<file path="src/rtl/product_piso.sv">
// product_piso: parallel-in / serial-out transmitter for one product word.
// A load in IDLE captures P; bits leave MSB first while shift_enable is high,
// then a one-cycle DONE state pulses piso_done before returning to IDLE.
// Optional feature macro: PISO_PARITY_EN appends one even-parity bit
// (XOR of the captured word) after the last data bit.
module product_piso #(
  parameter int WIDTH = 8
) (
  input  logic             clk,
  input  logic             reset,
  input  logic [WIDTH-1:0] P,
  input  logic             load,
  input  logic             shift_enable,
  output logic             serial_out,
  output logic             bit_valid,
  output logic             busy,
  output logic             piso_done
);

`ifdef PISO_PARITY_EN
  // Data bits followed by the parity bit, all carried in one shift register.
  localparam int NBITS = WIDTH + 1;
`else
  localparam int NBITS = WIDTH;
`endif

  // Sized so the counter can reach NBITS without wrapping.
  localparam int CW = $clog2(WIDTH + 2);
  localparam logic [CW-1:0] LAST_IDX = CW'(NBITS - 1);

  typedef enum logic [1:0] {
    IDLE  = 2'd0,
    SHIFT = 2'd1,
    DONE  = 2'd2
  } state_t;

  state_t           state_q, state_d;
  logic [NBITS-1:0] shreg_q, shreg_d;
  logic [CW-1:0]    cnt_q, cnt_d;
  logic [NBITS-1:0] load_word;

  // Word captured on an accepted load; parity sits below the LSB so it goes out last.
`ifdef PISO_PARITY_EN
  assign load_word = {P, ^P};
`else
  assign load_word = P;
`endif

  // State, shift register and bit counter; reset wins over every other input.
  always_ff @(posedge clk) begin
    if (reset) begin
      state_q <= IDLE;
      shreg_q <= '0;
      cnt_q   <= '0;
    end else begin
      state_q <= state_d;
      shreg_q <= shreg_d;
      cnt_q   <= cnt_d;
    end
  end

  // Next-state logic: loads only count in IDLE; shifting only advances on shift_enable.
  always_comb begin
    state_d = state_q;
    shreg_d = shreg_q;
    cnt_d   = cnt_q;
    case (state_q)
      IDLE: begin
        if (load) begin
          shreg_d = load_word;
          cnt_d   = '0;
          state_d = SHIFT;
        end
      end
      SHIFT: begin
        if (shift_enable) begin
          shreg_d = {shreg_q[NBITS-2:0], 1'b0};
          cnt_d   = cnt_q + 1'b1;
          if (cnt_q == LAST_IDX) begin
            state_d = DONE;
          end
        end
      end
      DONE: begin
        state_d = IDLE;
      end
      default: begin
        state_d = IDLE;
      end
    endcase
  end

  // Outputs decode from registered state only, so a stall naturally holds them.
  always_comb begin
    serial_out = 1'b0;
    bit_valid  = 1'b0;
    busy       = 1'b0;
    piso_done  = 1'b0;
    case (state_q)
      SHIFT: begin
        serial_out = shreg_q[NBITS-1];
        bit_valid  = 1'b1;
        busy       = 1'b1;
      end
      DONE: begin
        piso_done = 1'b1;
      end
      default: begin
        serial_out = 1'b0;
      end
    endcase
  end

endmodule
</file>
<file path="config.mk">
export PLATFORM = asap7
export DESIGN_NAME = product_piso
export DESIGN_NICKNAME = d
export VERILOG_FILES = /design/src/rtl/product_piso.sv
export SDC_FILE = /design/constraint.sdc
export NUM_CORES = 1
export LEC_CHECK = 0
export BUFFER_PORTS_ARGS = -buffer_cell BUFx2_ASAP7_75t_R
export CAP_MARGIN = 20
export CORE_AREA = 1 1 6 6.2
export CORNER = BC
export CTS_CLUSTER_DIAMETER = 10
export CTS_CLUSTER_SIZE = 16
export DETAILED_ROUTE_END_ITERATION = 10
export DIE_AREA = 0 0 7 7.2
export PLACE_DENSITY = 0.8
export SYNTH_ARGS = -nofsm -noshare
export SYNTH_HDL_FRONTEND = slang
export SYNTH_SLANG_ARGS = --single-unit
</file>
<file path="constraint.sdc">
# times in ps, capacitances in fF
create_clock -name clk -period 400 [get_ports clk]
set_clock_uncertainty 15 [all_clocks]
set_input_delay 80 -clock clk [delete_from_list [all_inputs] [get_ports clk]]
set_output_delay 80 -clock clk [all_outputs]
set_load 1 [all_outputs]
</file>
==> results of run 1 <==
## path summary, 6_finish.rpt
path,startpoint,endpoint,cells past startpoint
setup / recovery,state_q[1],piso_done,3
hold / removal,cnt_q[0],cnt_q[0],1
setup reg to reg,state_q[1],cnt_q[3],4
hold reg to reg,cnt_q[0],cnt_q[0],1
## synth_stat cells
master and n:
AND2x2 2, AND2x4 1, AND3x1 11, AND4x1 2, AND5x1 1, AO21x1 14
AOI211x1 1, AOI21x1 1, BUFx2 2, BUFx3 1, BUFx6f 3, DFFHQNx1 14
INVx1 13, INVx2 2, NAND2x1 1, NAND2x2 2, NOR2x1 1, OA211x2 8
OA21x2 3, OAI21x1 4, OR3x1 6, OR4x1 2, OR5x1 1
## cell families after synthesis
| logic type | share of synthesized area (%) |
|---|---|
| buffers and inverters | 11.71 |
| flip-flops | 35.26 |
| AO/OA/AOI/OAI | 27.83 |
| AND/OR/NAND/NOR | 25.19 |
## area by class of cell
| type | instances | area, µm² | area share, % |
|---|---|---|---|
| clock buffers | 4 | 0.3353 | 2.505 |
| inverters | 15 | 0.6853 | 5.120 |
| multi-input cells | 61 | 6.138 | 45.86 |
| flip-flops and latches | 14 | 4.082 | 30.50 |
| well taps | 36 | 1.050 | 7.843 |
| repair buffers | 15 | 1.094 | 8.170 |
## per-stage QoR
step	setup WS, ps	power, mW
3_3_place_gp	146.9	0.08914
2_1_floorplan	202.7	0.08582
6_report	103.4	0.1218
3_5_place_dp	143.4	0.08936
4_1_cts	105.5	0.1227
5_1_grt	97.33	0.1255
## routing by layer
| layer | share of wire (%) | vias to the layer above | global-route usage (%) |
|---|---|---|---|
| M7 | 0 | - | 0 |
| M6 | 0 | 0 | 0 |
| M5 | 4.0 | 0 | 2.153 |
| M4 | 11 | 12 | 2.623 |
| M3 | 45 | 58 | 9.762 |
| M2 | 39 | 440 | 12.45 |
| M1 | - | 363 | - |
## sequential cells by signal, indices dropped and copies added (netlist names)
register,count
shreg_q,8
cnt_q,4
state_q,2
## worst register-to-register path, stage by stage (launching register included)
cell      delay, ps
DFFHQNx1         88
INVx1            43
OR3x1            34
OAI21x1          10
AND3x1           19
## report_power, final
part	switching [mW]	total, mW	leakage, nW	internal (mW)
registers	0.00218	0.0597	2.27	0.0575
logic	0.0134	0.0277	5.08	0.0144
clock network	0.0183	0.0344	0.217	0.0161
==> reports/qor.csv, run 1 <==
metric;value;unit
finalCriticalPeriod;296.6;ps
rsz0062_at_grt;false;
wl_per_cell;1.386;µm
tightest_slew;118.2;ps
start_util;47.95;%
maxCapViolations;0;
cp_num_buf_inv;2;
synth_top_cell_by_area;DFFHQNx1;
final_cell_mix;BUFx2, AO21x1, DFFHQNx1;
ant_nets;0;
num_vias;873;
clk_pin_slew_worst_paths;20;ps
viasPerCell;6.021;
clock_sinks;14;
row_count;18;
die_h;7.200;µm
post_cts_resized;0;
io_buffers;15;
crit_path_max_incr_delay;88;ps
place_inst;141;
relSlewSlack;63.07;%
htree_levels;1;
first_pass_iters;2;
layout_commonest_cell;BUFx2;
power_density;9102;nW/µm²
design_area;13.38;µm²
period_share;74.14;%
grt_pass1_wl;356;µm
place_congestion;0.4692;
crit_fanout;21;
cts_tree;built;
grt_pass1_vias;851;
clk_path_buf_depth;2;
required;305;ps
min_path_type;flop to flop;
crit_chain;INVx1 > AND2x2 > BUFx2;
cts_setup_buffers;0;
synth_cells;96;
hold_viol_final;0;
setup_viol;0;
wl_m2;79;µm
clkLatencyLatePin;32;ps
antenna_cells;0;
ys_seq_area_share;35.26;%
syn_nets;108;
grt-ovfl-total;0;
cts_buffers;3;
startpoint_type;flop;
yosysWarnings;1;
grtUsageTotal;5.477;%
die_x;7;µm
whs;32.42;ps
syn_avg_cell_area;0.1206;µm²
yosysTopAreaCellShare;35.26;%
layout-drive-gt1-share;33.94;%
fp.coreArea;24.14;µm²
wl;201;µm
postCtsHoldBufs;0;
final_util;55.43;%
worstPathArrival;202;ps
drtIter0Drc;35;
wl_m3;90;µm
hpwl;147.5;µm
clock.fmax;3372;MHz
synth-seq-cells;14;
wl_m4;22;µm
final_nets;122;
synth_area_leaders;DFFHQNx1, AO21x1, AND3x1;
syn_area;11.58;µm²
path_class;flop to primary output;
rrSetupSlack;186;ps
area_growth;15.61;%
drc;0;
die-area;50.40;µm²
tns;0;ps
yosys.cell_types.count;23;
cp-end-kind;primary output;
placed_area;13.05;µm²
final_cells;145;
ir_worst_vdd;2.785;mV
slew_violations;0;
pin_count;16;
status;finished clean;
fillCellCount;149;
grt_max_degree;22;
power_leakage;7.563;nW
crit_family;flip-flops;
crit_path_top_delay_cell;DFFHQNx1;
clock-root-buffer;BUFx2;
(Power assumes the default switching activity.)
==> run 2, diff against run 1 <==
clock period = 280 ps   (was 400 ps; I/O delays follow)
==> reports/qor.csv, run 2 (same netlist as run 1, synthesis figures left out) <==
metric;value;unit;change
status;finished clean;;
hold_viol_final;0;;unchanged
cp_num_buf_inv;3;;+1
period_share;83.38;%;
clock.fmax;4283;MHz;
final_cells;145;;unchanged
die_h;7.200;µm;unchanged
clkLatencyLatePin;31;ps;about the same
r2r-end;shreg_q[1];;
antenna_cells;0;;unchanged
die-area;50.40;µm²;unchanged
die_x;7;µm;unchanged
place_congestion;0.4941;;+5.3%
startpoint_type;flop;;
grtUsageTotal;5.187;%;-0.29 points
wl_per_cell;1.407;µm;+1.5%
postCtsHoldBufs;0;;unchanged
maxCapViolations;0;;unchanged
fp.coreArea;24.14;µm²;unchanged
min_from;reset;;
fillCellCount;136;;-8.7%
ir_worst_vdd;3.963;mV;+42%
crit_fanout;12;;-43%
start_util;47.95;%;unchanged
viasPerCell;6.117;;+1.6%
final_nets;123;;+0.82%
wl_m3;96;µm;+6.7%
cts_buffers;3;;unchanged
htree_levels;1;;unchanged
multi_input_area;6.138;µm²;unchanged
drtIter0Drc;5;;-86%
top_register;shreg_q;;
wl;204;µm;+1.5%
crit_path_max_incr_delay;52;ps;-36 ps
first_pass_iters;2;;unchanged
cp-end-kind;primary output;;
crit-reg2reg-launch;state_q[0];;
final_cell_mix;BUFx2, AO21x1, DFFHQNx1;;
power_density;12230;nW/µm²;+34%
num_vias;887;;+1.6%
finalCriticalPeriod;233.5;ps;
crit_path_top_delay_cell;DFFHQNx1;;
regArea;4.082;µm²;unchanged
cts_tree;built;;
place_inst;142;;+0.71%
crit_top_cell;INVx2;;
setup_viol;0;;unchanged
tns;0;ps;unchanged
clock_sinks;14;;unchanged
post_cts_resized;0;;unchanged
tightest_slew;56.41;ps;-61.75 ps
clk_pin_slew_worst_paths;18;ps;-2 ps
wl_m4;18;µm;-18%
io_buffers;15;;unchanged
hold-path-endpoint;cnt_q[0];;
worstPathArrival;162;ps;-39 ps
clk_path_buf_depth;2;;unchanged
crit_chain;INVx2 > NAND2x2 > INVx2 > BUFx2;;
grt-ovfl-total;0;;unchanged
layout-drive-gt1-share;33.94;%;unchanged
placed_area;13.14;µm²;+0.67%
grt_pass1_vias;843;;-0.94%
layout_commonest_cell;BUFx2;;
slew_violations;0;;unchanged
row_count;18;;unchanged
rrSetupSlack;92;ps;-94 ps
crit_family;flip-flops;;
hold_path_depth;2;;+1
ant_nets;0;;unchanged
grt_pass1_wl;334;µm;-6.2%
rsz0062_at_grt;false;;
top_regs;shreg_q x8, cnt_q x4, state_q x2;;
power_leakage;7.633;nW;+0.92%
pin_count;16;;unchanged
drc;0;;unchanged
clock-root-buffer;BUFx2;;
whs;20.29;ps;-12.14 ps
area_growth;15.36;%;
path_class;flop to primary output;;
cts_setup_buffers;0;;unchanged
grt_max_degree;16;;-27%
p_total;0.1634;mW;+34%
largest_reg_flops;8;;unchanged
design_area;13.36;µm²;-0.22%
hpwl;155.2;µm;+5.2%
min_path_type;input port to flop;;
wl_m2;81;µm;+2.5%
r2r_cells;4;;unchanged
required;209;ps;-96 ps
relSlewSlack;82.37;%;+19 points
run 2: metrics by stage:
stage	util (%)	worst slack, ps
after floorplan	-	106.7
after global placement	54.41	85.80
after detailed placement	54.41	83.84
after CTS	55.31	47.06
after global routing	55.31	40.36
final	55.31	46.54
run 2: final cells by class:
| type | instances | share of cell area, % |
|---|---|---|
| sequential | 14 | 30.57 |
| clock buffer | 3 | 1.638 |
| inverter | 15 | 5.131 |
| multi-input combinational | 61 | 45.96 |
| timing repair buffer | 16 | 8.843 |
| tap | 36 | 7.860 |
run 2: worst register-to-register path, delay by kind of cell, from the launching register on:
family | cells | stage delay, ps
flip-flops | 1 | 52
AND/OR/NAND/NOR | 1 | 23
AO/OA/AOI/OAI | 2 | 66
buffers and inverters | 1 | 25
run 2: power by group:
part           leakage [nW]  internal (mW)  switching [mW]
sequential             2.27         0.0823         0.00310
clock                 0.130         0.0146          0.0235
combinational          5.23         0.0205          0.0193
total                  7.63          0.117          0.0460
run 2: how the worst max path moves through the flow:
stage	start	to	slack [ps]	depth (start not counted)
CTS	state_q[0]	bit_valid	47	4
global route	state_q[0]	bit_valid	40	4
finish	state_q[0]	busy	47	4
detailed placement	state_q[0]	bit_valid	84	4
floorplan	state_q[0]	busy	107	4
global placement	state_q[0]	serial_out	86	4
run 2: per-layer routing:
layer  up-vias  global-route usage (%)  share of wire [%]
M1         364                       -                  -
M2         458                   10.17                 40
M3          53                   10.66                 47
M4          12                   1.885                8.8
M5           0                   2.670                3.4
M6           0                       0                  0
M7           -                       0                  0
==> run 3, diff against run 2 <==
PLACE_DENSITY = 0.83   (was 0.8)
clock period = 210 ps   (was 280 ps; I/O delays follow)
==> reports/qor.csv, run 3 (same netlist as run 1, synthesis figures left out) <==
metric;value;unit;change
clock.fmax;4967;MHz;
htree_levels;1;;unchanged
clock_sinks;14;;unchanged
crit_path_max_incr_delay;51;ps;about the same
cts_tree;built;;
hpwl;155.8;µm;+0.39%
grt_pass1_wl;349;µm;+4.5%
top_regs;shreg_q x8, cnt_q x4, state_q x2;;
tightest_slew;55.31;ps;-1.105 ps
tns;0;ps;unchanged
grt_pass1_vias;903;;+7.1%
top_register;shreg_q;;
io_buffers;15;;unchanged
clock-root-buffer;BUFx2;;
place_congestion;0.4799;;-2.9%
placed_area;13.22;µm²;+0.67%
finalCriticalPeriod;201.3;ps;
viasPerCell;6.075;;-0.68%
clkLatencyLatePin;31;ps;about the same
final_util;55.86;%;+0.54 points
path_class;flop to primary output;;
grt-ovfl-total;0;;unchanged
maxCapViolations;0;;unchanged
wl;204;µm;unchanged
layout_commonest_cell;BUFx2;;
slew_violations;0;;unchanged
grtUsageTotal;5.371;%;+0.18 points
m4_usage;2.049;%;+0.16 points
crit_chain;INVx2 > NAND2x2 > NOR2x1 > BUFx2;;
row_count;18;;unchanged
grt_use_m2;11.01;%;+0.84 points
worstPathArrival;144;ps;-18 ps
grt_max_degree;14;;-2
final_nets;124;;+0.81%
wl_per_cell;1.397;µm;-0.68%
fp.coreArea;24.14;µm²;unchanged
status;finished clean;;
relSlewSlack;82.72;%;+0.35 points
cp-end-kind;primary output;;
min_path_type;input port to flop;;
layout-drive-gt1-share;37.27;%;+3.3 points
start_util;47.95;%;unchanged
setup_ws;8.658;ps;-37.88 ps
clk_pin_slew_worst_paths;18;ps;about the same
drc;0;;unchanged
cts_setup_buffers;0;;unchanged
largest_reg_flops;8;;unchanged
hold_viol_final;0;;unchanged
startpoint_type;flop;;
place_inst;143;;+0.70%
die_h;7.200;µm;unchanged
p_total;0.2183;mW;+34%
power_density;16190;nW/µm²;+32%
crit_path_top_delay_cell;DFFHQNx2;;
die-area;50.40;µm²;unchanged
ant_nets;0;;unchanged
whs;6.456;ps;-13.83 ps
crit_fanout;9;;-3
first_pass_iters;3;;+1
setup_viol;0;;unchanged
grt.busiest_layer;M2;;
use_m3;10.40;%;-0.26 points
final_cells;146;;+0.69%
die_x;7;µm;unchanged
rsz0062_at_grt;false;;
num_vias;887;;unchanged
postCtsHoldBufs;0;;unchanged
cts_buffers;3;;unchanged
pin_count;16;;unchanged
area_growth;16.49;%;
ir_worst_vdd;5.852;mV;+48%
post-place-ws;29.24;ps;-54.60 ps
required;153;ps;-56 ps
design_area;13.49;µm²;+0.98%
drtIter0Drc;28;;+23
power_leakage;7.804;nW;+2.2%
antenna_cells;0;;unchanged
clk_path_buf_depth;2;;unchanged
final_cell_mix;BUFx2, AO21x1, INVx1, DFFHQNx1, AND3x1;;
period_share;95.88;%;
==> run 3: cell count changes in the layout (fill, tap and decap cells not counted) <==
| cell | change |
|---|---|
| INVx2 | +1 |
| DFFHQNx2 | +2 |
| INVx1 | -1 |
| BUFx3 | +1 |
| DFFHQNx1 | -2 |
==> run 3: layout make-up <==
type / count / area [µm²]
repair buffers: 17 / 1.268
clock buffers: 3 / 0.2187
inverters: 15 / 0.6998
multi-input cells: 61 / 6.138
flip-flops and latches: 14 / 4.112
fillers: 137 / 10.66
well taps: 36 / 1.050
==> run 3: report_power, final <==
part           internal [mW]  leakage, nW  total (mW)  switching, mW
clock                 0.0194        0.130      0.0502         0.0308
sequential             0.110         2.35       0.114        0.00414
combinational         0.0281         5.32      0.0539         0.0258
total                  0.157         7.80       0.218         0.0608
==> run 3: timing repair <==
action	in CTS	in global routing
setup endpoints to repair	1	4
gates cloned	0	0
gates resized for setup	1	2
==> run 3: worst paths after layout <==
| kind | startpoint | end | slack [ps] | cells past startpoint |
|---|---|---|---|---|
| max reg2reg | state_q[0] | shreg_q[7] | 33 | 4 |
| min reg2reg | cnt_q[0] | cnt_q[0] | 32 | 1 |
| max | state_q[0] | serial_out | 9 | 4 |
| min | reset | cnt_q[0] | 6 | 2 |
==> run 3: per-layer routing <==
layer  wire [µm]  vias up  share of wire, %
M1             -      366                 -
M2            81      461                40
M3            96       49                47
M4            17       11               8.3
M5             8        0               3.9
M6             0        0                 0
M7             0        -                 0
==> run 3: critical path, delay by kind of cell, from the launching register on <==
kind | cells | cell delay [ps]
DFF | 1 | 51
and+or+nand+nor | 2 | 32
buffers and inverters | 2 | 30
